**src/rtl/bcd_entry_if.sv**
```systemverilog
// Keypad-entry bus for bcd_entry: key strobes and limit in, accepted value,
// pulses and pending-entry display out.
interface bcd_entry_if;
  logic [3:0] dig;
  logic       dig_vld;
  logic       ent;
  logic       clr;
  logic [4:0] maxv;
  logic [4:0] val;
  logic       val_vld;
  logic       err;
  logic       tout;
  logic [1:0] ndig;
  logic [3:0] disp_bcd1;
  logic [3:0] disp_bcd0;

  modport master (
    output dig, dig_vld, ent, clr, maxv,
    input  val, val_vld, err, tout, ndig, disp_bcd1, disp_bcd0
  );

  modport slave (
    input  dig, dig_vld, ent, clr, maxv,
    output val, val_vld, err, tout, ndig, disp_bcd1, disp_bcd0
  );
endinterface

```
**src/rtl/bcd_entry.sv**
```systemverilog
// Two-digit BCD keypad entry to 5-bit binary with range/limit check.
// Optional inactivity timeout enabled by defining ENTRY_TIMEOUT_EN.
module bcd_entry #(
  parameter logic [31:0] TIMEOUT_CYC = 32'd50_000_000
) (
  input logic       clk,
  input logic       rst_n,
  bcd_entry_if.slave bus
);

  typedef enum logic [1:0] {IDLE, ONE, TWO, CHECK} state_t;

  state_t     state_q, state_d;
  logic [3:0] tens_q, tens_d, units_q, units_d;
  logic [4:0] val_q, val_d;
  logic       val_vld_q, val_vld_d;
  logic       err_q, err_d;
  logic [1:0] ndig_q, ndig_d;
  logic [3:0] disp1_q, disp1_d, disp0_q, disp0_d;
  logic [6:0] bin;
  logic       dig_ok;

  if (TIMEOUT_CYC == 32'd0) begin : g_bad_cfg
    $error("bcd_entry: TIMEOUT_CYC must be non-zero");
  end

  assign dig_ok = bus.dig_vld && (bus.dig <= 4'd9);
  assign bin    = ({3'b000, tens_q} * 7'd10) + {3'b000, units_q};

`ifdef ENTRY_TIMEOUT_EN
  logic [31:0] timer_q, timer_d;
  logic        tout_q, tout_d;
  logic        expire;
  assign expire = (timer_q == (TIMEOUT_CYC - 32'd1));
`endif

  always_comb begin
    state_d   = state_q;
    tens_d    = tens_q;
    units_d   = units_q;
    val_d     = val_q;
    val_vld_d = 1'b0;
    err_d     = 1'b0;
`ifdef ENTRY_TIMEOUT_EN
    timer_d   = timer_q;
    tout_d    = 1'b0;
`endif
    if (state_q == CHECK) begin
      state_d = IDLE;
      tens_d  = '0;
      units_d = '0;
      if (!bus.clr) begin
        if ((bin <= 7'd31) && (bin <= {2'b00, bus.maxv})) begin
          val_d     = bin[4:0];
          val_vld_d = 1'b1;
        end else begin
          err_d = 1'b1;
        end
      end
    end else if (bus.clr) begin
      state_d = IDLE;
      tens_d  = '0;
      units_d = '0;
    end else if (bus.ent) begin
      // ENT in IDLE is swallowed, but still masks a digit strobe in that cycle
      if (state_q != IDLE) state_d = CHECK;
    end else if (dig_ok && (state_q != TWO)) begin
      units_d = bus.dig;
      tens_d  = (state_q == IDLE) ? 4'd0 : units_q;
      state_d = (state_q == IDLE) ? ONE : TWO;
`ifdef ENTRY_TIMEOUT_EN
      timer_d = '0;
`endif
    end else if (state_q != IDLE) begin
`ifdef ENTRY_TIMEOUT_EN
      if (expire) begin
        state_d = IDLE;
        tens_d  = '0;
        units_d = '0;
        tout_d  = 1'b1;
      end else begin
        timer_d = timer_q + 32'd1;
      end
`endif
    end

    // Display/NDIG are registered from the next state so they track it exactly
    ndig_d  = 2'd0;
    disp1_d = 4'd0;
    disp0_d = 4'd0;
    case (state_d)
      ONE: begin
        ndig_d  = 2'd1;
        disp0_d = units_d;
      end
      TWO: begin
        ndig_d  = 2'd2;
        disp1_d = tens_d;
        disp0_d = units_d;
      end
      default: ;
    endcase
  end

  always_ff @(posedge clk or negedge rst_n) begin
    if (!rst_n) begin
      state_q   <= IDLE;
      tens_q    <= '0;
      units_q   <= '0;
      val_q     <= '0;
      val_vld_q <= 1'b0;
      err_q     <= 1'b0;
      ndig_q    <= '0;
      disp1_q   <= '0;
      disp0_q   <= '0;
    end else begin
      state_q   <= state_d;
      tens_q    <= tens_d;
      units_q   <= units_d;
      val_q     <= val_d;
      val_vld_q <= val_vld_d;
      err_q     <= err_d;
      ndig_q    <= ndig_d;
      disp1_q   <= disp1_d;
      disp0_q   <= disp0_d;
    end
  end

`ifdef ENTRY_TIMEOUT_EN
  always_ff @(posedge clk or negedge rst_n) begin
    if (!rst_n) begin
      timer_q <= '0;
      tout_q  <= 1'b0;
    end else begin
      timer_q <= timer_d;
      tout_q  <= tout_d;
    end
  end

  assign bus.tout = tout_q;
`else
  assign bus.tout = 1'b0;
`endif

  assign bus.val       = val_q;
  assign bus.val_vld   = val_vld_q;
  assign bus.err       = err_q;
  assign bus.ndig      = ndig_q;
  assign bus.disp_bcd1 = disp1_q;
  assign bus.disp_bcd0 = disp0_q;

endmodule

```
**src/flat_wrapper.sv**
```systemverilog
// flat-port wrapper written by rule: the top's interface ports become plain ports
module bcd_entry_flat 
#(
  parameter logic [31:0] TIMEOUT_CYC = 32'd50_000_000
)
  (clk, rst_n, bus_dig, bus_dig_vld, bus_ent, bus_clr, bus_maxv, bus_val, bus_val_vld, bus_err, bus_tout, bus_ndig, bus_disp_bcd1, bus_disp_bcd0);
  bcd_entry_if bus_i ();
  input logic clk;
  input logic rst_n;
  input wire logic [$bits(bus_i.dig)-1:0] bus_dig;
  input wire logic [$bits(bus_i.dig_vld)-1:0] bus_dig_vld;
  input wire logic [$bits(bus_i.ent)-1:0] bus_ent;
  input wire logic [$bits(bus_i.clr)-1:0] bus_clr;
  input wire logic [$bits(bus_i.maxv)-1:0] bus_maxv;
  output wire logic [$bits(bus_i.val)-1:0] bus_val;
  output wire logic [$bits(bus_i.val_vld)-1:0] bus_val_vld;
  output wire logic [$bits(bus_i.err)-1:0] bus_err;
  output wire logic [$bits(bus_i.tout)-1:0] bus_tout;
  output wire logic [$bits(bus_i.ndig)-1:0] bus_ndig;
  output wire logic [$bits(bus_i.disp_bcd1)-1:0] bus_disp_bcd1;
  output wire logic [$bits(bus_i.disp_bcd0)-1:0] bus_disp_bcd0;
  assign bus_i.dig = bus_dig;
  assign bus_i.dig_vld = bus_dig_vld;
  assign bus_i.ent = bus_ent;
  assign bus_i.clr = bus_clr;
  assign bus_i.maxv = bus_maxv;
  assign bus_val = bus_i.val;
  assign bus_val_vld = bus_i.val_vld;
  assign bus_err = bus_i.err;
  assign bus_tout = bus_i.tout;
  assign bus_ndig = bus_i.ndig;
  assign bus_disp_bcd1 = bus_i.disp_bcd1;
  assign bus_disp_bcd0 = bus_i.disp_bcd0;
  bcd_entry #(.TIMEOUT_CYC(TIMEOUT_CYC)) u_core (.clk(clk), .rst_n(rst_n), .bus(bus_i));
endmodule
```
**config.mk**
```make
export PLATFORM = ihp-sg13g2
export DESIGN_NAME = bcd_entry_flat
export DESIGN_NICKNAME = d
export VERILOG_FILES = /design/src/rtl/bcd_entry_if.sv /design/src/rtl/bcd_entry.sv /design/src/flat_wrapper.sv
export SDC_FILE = /design/constraint.sdc
export NUM_CORES = 1
export LEC_CHECK = 0
export BUFFER_PORTS_ARGS = -buffer_cell sg13g2_buf_1
export CAP_MARGIN = 40
export CORE_ASPECT_RATIO = 0.8
export CORE_MARGIN = 20
export CORE_UTILIZATION = 45
export DETAILED_ROUTE_END_ITERATION = 7
export PLACE_DENSITY = 0.72
export SLEW_MARGIN = 25
export SYNTH_ARGS = -nofsm -noshare
export SYNTH_HDL_FRONTEND = slang
export SYNTH_SLANG_ARGS = --single-unit
```
**constraint.sdc**
```tcl
create_clock -name clk -period 3.54 [get_ports clk]
set_clock_uncertainty 0.15 [all_clocks]
set_input_delay 0.708 -clock clk [delete_from_list [all_inputs] [get_ports clk]]
set_output_delay 0.708 -clock clk [all_outputs]
set_load 0.1 [all_outputs]
```
* Word-level counts from Yosys, hierarchy flattened
Index checks and enable logic that the tools add are counted.
** Operators by class
- $add $sub $neg :: 1
- $mul :: 1
- Order comparisons :: 3
- Equal/unequal tests :: 4
- Multiplexer cells :: 24
- Bitwise operators :: 1
- Reductions and logical operators :: 7
** Operators with widths (number)
- 2-to-1 mux 4 bit :: 11
- 2-to-1 mux 2 bit :: 6
- adder 7 x 4 -> 7 bit :: 1
- less-or-equal comparator 7 x 5 -> 1 bit :: 1
- less-or-equal comparator 7 x 5 -> 1 bit (second input constant) :: 1
- multiplier 4 x 3 -> 6 bit (second input constant) :: 1
- 2-to-1 mux 1 bit :: 6
- == test 2 bit (second input constant) :: 2
- less-or-equal comparator 4 bit (second input constant) :: 1
- one-hot mux 2 bit (2 select lines) :: 1
- logical AND 1 bit :: 3
- AND reduction 3 bit :: 1
- == test 2 x 1 -> 1 bit (second input constant) :: 1
- logical NOT 2 bit :: 1
- != test 2 bit (second input constant) :: 1
- nonzero test 2 bit :: 1
- OR reduction 2 bit :: 1
- inverter 1 bit :: 1
** Word-level totals
- Bits in registers :: 27
- Input bits :: 14
- Output and inout bits :: 18

* Depth between registers and ports, before layout
- Word-level depth :: 10
- Depth in mapped cells :: 8
- Mapped depth without buffers :: 7

* Least setup slack after synthesis
OpenSTA, ideal clock, no wires.
- Path kind :: input to register
- Start :: input port bus_maxv[0]
- End :: register u_core.val_q[0], in the netlist u_core.bus.val[0]
- Library setup time :: 0.126 ns
- Arrival time :: 1.615 ns
- Required time :: 3.264 ns
- Path slack :: 1.649 ns
- Stages on the path :: 7
- Buffers on the path :: 0
- Path through :: nand2b_1 > nand2_1 > a221oi_1 > or2_1 > a221oi_1 > nor4_2 > mux2_1
** On the way
- Cells in the longest elaborated chain, start to end :: 3
** RTL lines
- start: declaration :: RTL line flat_wrapper.sv:14 : input wire logic [$bits(bus_i.maxv)-1:0] bus_maxv;
- less-or-equal comparator 7 x 5 -> 1 bit :: RTL line bcd_entry.sv:53 : if ((bin <= 7'd31) && (bin <= {2'b00, bus.maxv})) begin
- logical AND 1 bit :: RTL line bcd_entry.sv:53
- AND reduction 3 bit (no source line)
- end signal: assignment :: RTL line bcd_entry.sv:120 : val_q <= val_d;
- end: declaration :: RTL line bcd_entry.sv:15 : logic [4:0] val_q, val_d;
No other way between the ends.
A chain may end at the register's enable or synchronous reset.

* Worst setup path after layout
- Start :: input port bus_dig[1]
- End :: register u_core.disp1_q[1], in the netlist u_core.bus.disp_bcd1[1]
** On the way
- Elaborated cells on any way between the ends :: 13
- Classes of those cells :: 1 x order compare; 1 x eq/ne; 9 x mux; 2 x reduce/logical
** RTL lines
- start: declaration :: RTL line flat_wrapper.sv:10 : input wire logic [$bits(bus_i.dig)-1:0] bus_dig;
- less-or-equal comparator 4 bit :: RTL line bcd_entry.sv:27 : assign dig_ok = bus.dig_vld && (bus.dig <= 4'd9);
- logical AND 1 bit :: RTL line bcd_entry.sv:27
- logical AND 1 bit :: RTL line bcd_entry.sv:67 : end else if (dig_ok && (state_q != TWO)) begin
- 2-to-1 mux 4 bit :: RTL line bcd_entry.sv:67
- 2-to-1 mux 4 bit :: RTL line bcd_entry.sv:64 : end else if (bus.ent) begin
- 2-to-1 mux 4 bit :: RTL line bcd_entry.sv:60 : end else if (bus.clr) begin
- 2-to-1 mux 4 bit :: RTL line bcd_entry.sv:48 : if (state_q == CHECK) begin
- via u_core.tens_d[1] :: RTL line bcd_entry.sv:14 : logic [3:0] tens_q, tens_d, units_q, units_d;
- 2-to-1 mux 4 bit :: RTL line bcd_entry.sv:91 : case (state_d)
- via u_core.disp1_d[1] :: RTL line bcd_entry.sv:19 : logic [3:0] disp1_q, disp1_d, disp0_q, disp0_d;
- end signal: assignment :: RTL line bcd_entry.sv:124 : disp1_q <= disp1_d;
- end: declaration :: RTL line bcd_entry.sv:19
The timed path passes the listed nets, and every way through them passes these cells.

==> flow_summary.ini <==
[worst_setup_path]
cp.required_ns = 3.48
critPathKind = in -> reg
ff2ff_setup_slack_ns = 1.62
cp_data_arrival_time_ns = 1.89
crit_path_max_fanout = 8
max_stage_delay_ns = 0.34
cp_slowest_cell = nor2b_1
crit_chain = buf_1 > o21ai_1 > and2_1 > nor2b_1 > o21ai_1 > a22oi_1 > nor2_1 > and2_1
worstRegToRegCells = 8
cp-end-kind = flip-flop
regToRegEndpoint = u_core.bus.val[1]
cp-start-kind = input port
timing.rr.start = u_core.tens_q[2]

[clock_tree]
clock-sinks = 27
clkSlewWorstSetupHoldPaths_ns = 0.05
ctsRootBufferMaster = buf_4
htreeDepth = 2
insertion_delay_ns = 0.20
holdBufCountCts = 0
cts.repair.resized = 0
cts_tree = done
postCtsSetupBuffers = 0
clockBufferDepth = 2
cts_buffers = 5

[timing]
drv_fanout = 0
fmax_mhz = 510
rsz0062_at_grt = false
period_share_pct = 55.3
finalHoldViolations = 0
layout_min_cycle_time_ns = 1.96
slew_headroom_pct = 83.0
worst_pin_slew_ns = 0.426
finalSetupViolCount = 0
fin_setup_tns_ns = 0
slew_violations = 0

[drt]
dr.pass1.iters = 4
final_antenna_net_count = 0
wl_per_cell_um = 26.0
drt_iter0_drc = 56
vias_per_cell = 6.22
wl_um = 4820
wl_metal2_um = 2400
drcViolationCount = 0
dr.max_layer_used = Metal4
vias = 1151
metal4WireLength_um = 94
wl_metal3_um = 2330

[yosys]
postSynthAreaPerCell_sq_um = 18.0
syn-num-nets = 161
ys_warn_count = 1
synth_top_area_share_pct = 50.0
ys_ff_latch = 27
synth_most_common_cell = dfrbpq_1
synthTopCellsByArea = dfrbpq_1, mux2_1, and2_1, nor2_1, buf_8
synth.distinct_cells = 28
ys_seq_area_share_pct = 50.0
synth_top_area_cell = dfrbpq_1
synth_ff_type = dfrbpq_1
synthCells = 147
synth_commonest_cells = dfrbpq_1, and2_1, nor2_1
synth.cell_area_sq_um = 2640

[grt]
grt_start_max_net_pins = 9
antenna_found_initial = 0
grt_pass1_wl_um = 7710
grt_pass1_vias = 1170
grtUsageTotal_pct = 5.03
overflow = 0

[final_layout]
n_antenna_cell = 0
area_growth_pct = 8.99
fin_util_pct = 52.5
nets = 200
drive_above_1_share_pct = 5.41
design_area_sq_um = 2880

[power]
power_frac_clock_pct = 19.5
seqPwrFrac_pct = 71.5
max-vdd-ir-drop_mv = 2.46
powerDensity_nw_per_um2 = 207
power_uw = 596
p_leak_nw = 174
intPower_uw = 490
switching_power_uw = 106
combPwrFrac_pct = 9.0
p_sw_share_pct = 17.7

[floorplan]
dieArea_sq_um = 13600
die_h_um = 109
io_pins = 32
core_sq_um = 5490
dieWidth_um = 126
tap_cells = 0
start_util_pct = 48.1
rows = 17

[placed_design]
place.detailed.hpwl_um = 3890
port_buffers = 30
dpl_cell_area_sq_um = 2800
gp_congestion = 0.545

[min_path]
min_path_type = reg -> reg
holdPathStages = 1
min_to = u_core.bus.val[4]
hp-start = u_core.bus.val[4]

[status]
status = finished, final reports clean

[run]
max_cap_violations = 0
==> worst max path at each step <==
stage	start	end	slack, ns	depth (start not counted)
global placement	bus_dig[1]	u_core.bus.disp_bcd1[0]	1.44	8
finish	bus_dig[1]	u_core.bus.disp_bcd1[1]	1.58	8
detailed placement	bus_dig[1]	u_core.bus.disp_bcd1[1]	1.38	8
global route	bus_dig[1]	u_core.bus.disp_bcd1[1]	1.48	8
floorplan	bus_maxv[0]	u_core.bus.val[0]	1.65	7
CTS	bus_dig[1]	u_core.bus.disp_bcd1[1]	1.60	8
==> flip-flops by register name, summed over array words and instances, names as in the netlist <==
| register | flops |
|---|---|
| u_core.units_q | 4 |
| u_core.bus.disp_bcd1 | 4 |
| u_core.bus.err | 1 |
| u_core.bus.val_vld | 1 |
| u_core.state_q | 2 |
| u_core.bus.val | 5 |
| u_core.tens_q | 4 |
| u_core.bus.disp_bcd0 | 4 |
| u_core.bus.ndig | 2 |
==> metal layers <==
layer,up-vias,GRT usage [%]
Metal1,606,-
Metal2,525,12.3
Metal3,20,8.27
Metal4,0,0
Metal5,-,0
==> cells by family after synthesis <==
| family | after synthesis | share of synthesized area, % |
|---|---|---|
| flip-flops | 27 | 50.0 |
| AO/OA/AOI/OAI | 27 | 10.8 |
| other | 1 | 0.275 |
| buffers and inverters | 11 | 5.56 |
| AND/OR/NAND/NOR | 61 | 21.1 |
| multiplexers | 9 | 6.18 |
| XOR/XNOR | 11 | 6.04 |
==> per-stage QoR <==
stage / cells / worst slack (ns) / hold slack, ns
after global placement: 179 / 1.44 / 0.157
after CTS: 185 / 1.60 / 0.172
after global routing: 185 / 1.48 / 0.186
after floorplan: 147 / 1.65 / 0.166
final: 185 / 1.58 / 0.169
after detailed placement: 179 / 1.38 / 0.158
==> worst max-delay path: cells and delay by family <==
kind	cells	cell delay, ns
simple gates	4	0.64
buf+inv	1	0.07
compound gates	3	0.48
==> final cells by class <==
type,instances,area (sq um)
multi-input combinational,108,1170
sequential,27,1320
clock inverter,1,5.44
timing repair buffer,40,290
clock buffer,5,72.6
inverter,3,16.3
fill,312,2610
tie,1,7.26
==> layout by cell type, fill, tap and decap left out <==
cell type	synthesis	layout
a21o_1	1	1
a21oi_1	8	8
a221oi_1	4	4
a22oi_1	8	8
and2_1	14	14
and4_1	1	1
buf_1	3	40
buf_4	1	5
dfrbpq_1	27	27
inv_1	3	4
mux2_1	9	9
nand2_1	5	5
nand2_2	1	1
nand2b_1	7	7
nand3_1	2	2
nor2_1	14	14
nor2_2	1	1
nor2b_1	5	5
nor3_1	5	5
nor4_1	2	2
nor4_2	2	2
o21ai_1	6	6
or2_1	1	1
or2_2	1	1
tielo	1	1
xnor2_1	5	5
xor2_1	6	6
==> power by group through the flow <==
stage	logic, mW	clock network [mW]	registers, mW
after floorplan	0.0267	0	0.443
after global placement	0.0518	0	0.432
after detailed placement	0.0533	0	0.432
after CTS	0.0534	0.121	0.426
after global routing	0.0579	0.131	0.426
final	0.0535	0.116	0.426
Note: power is estimated with default switching activity, not from simulation.
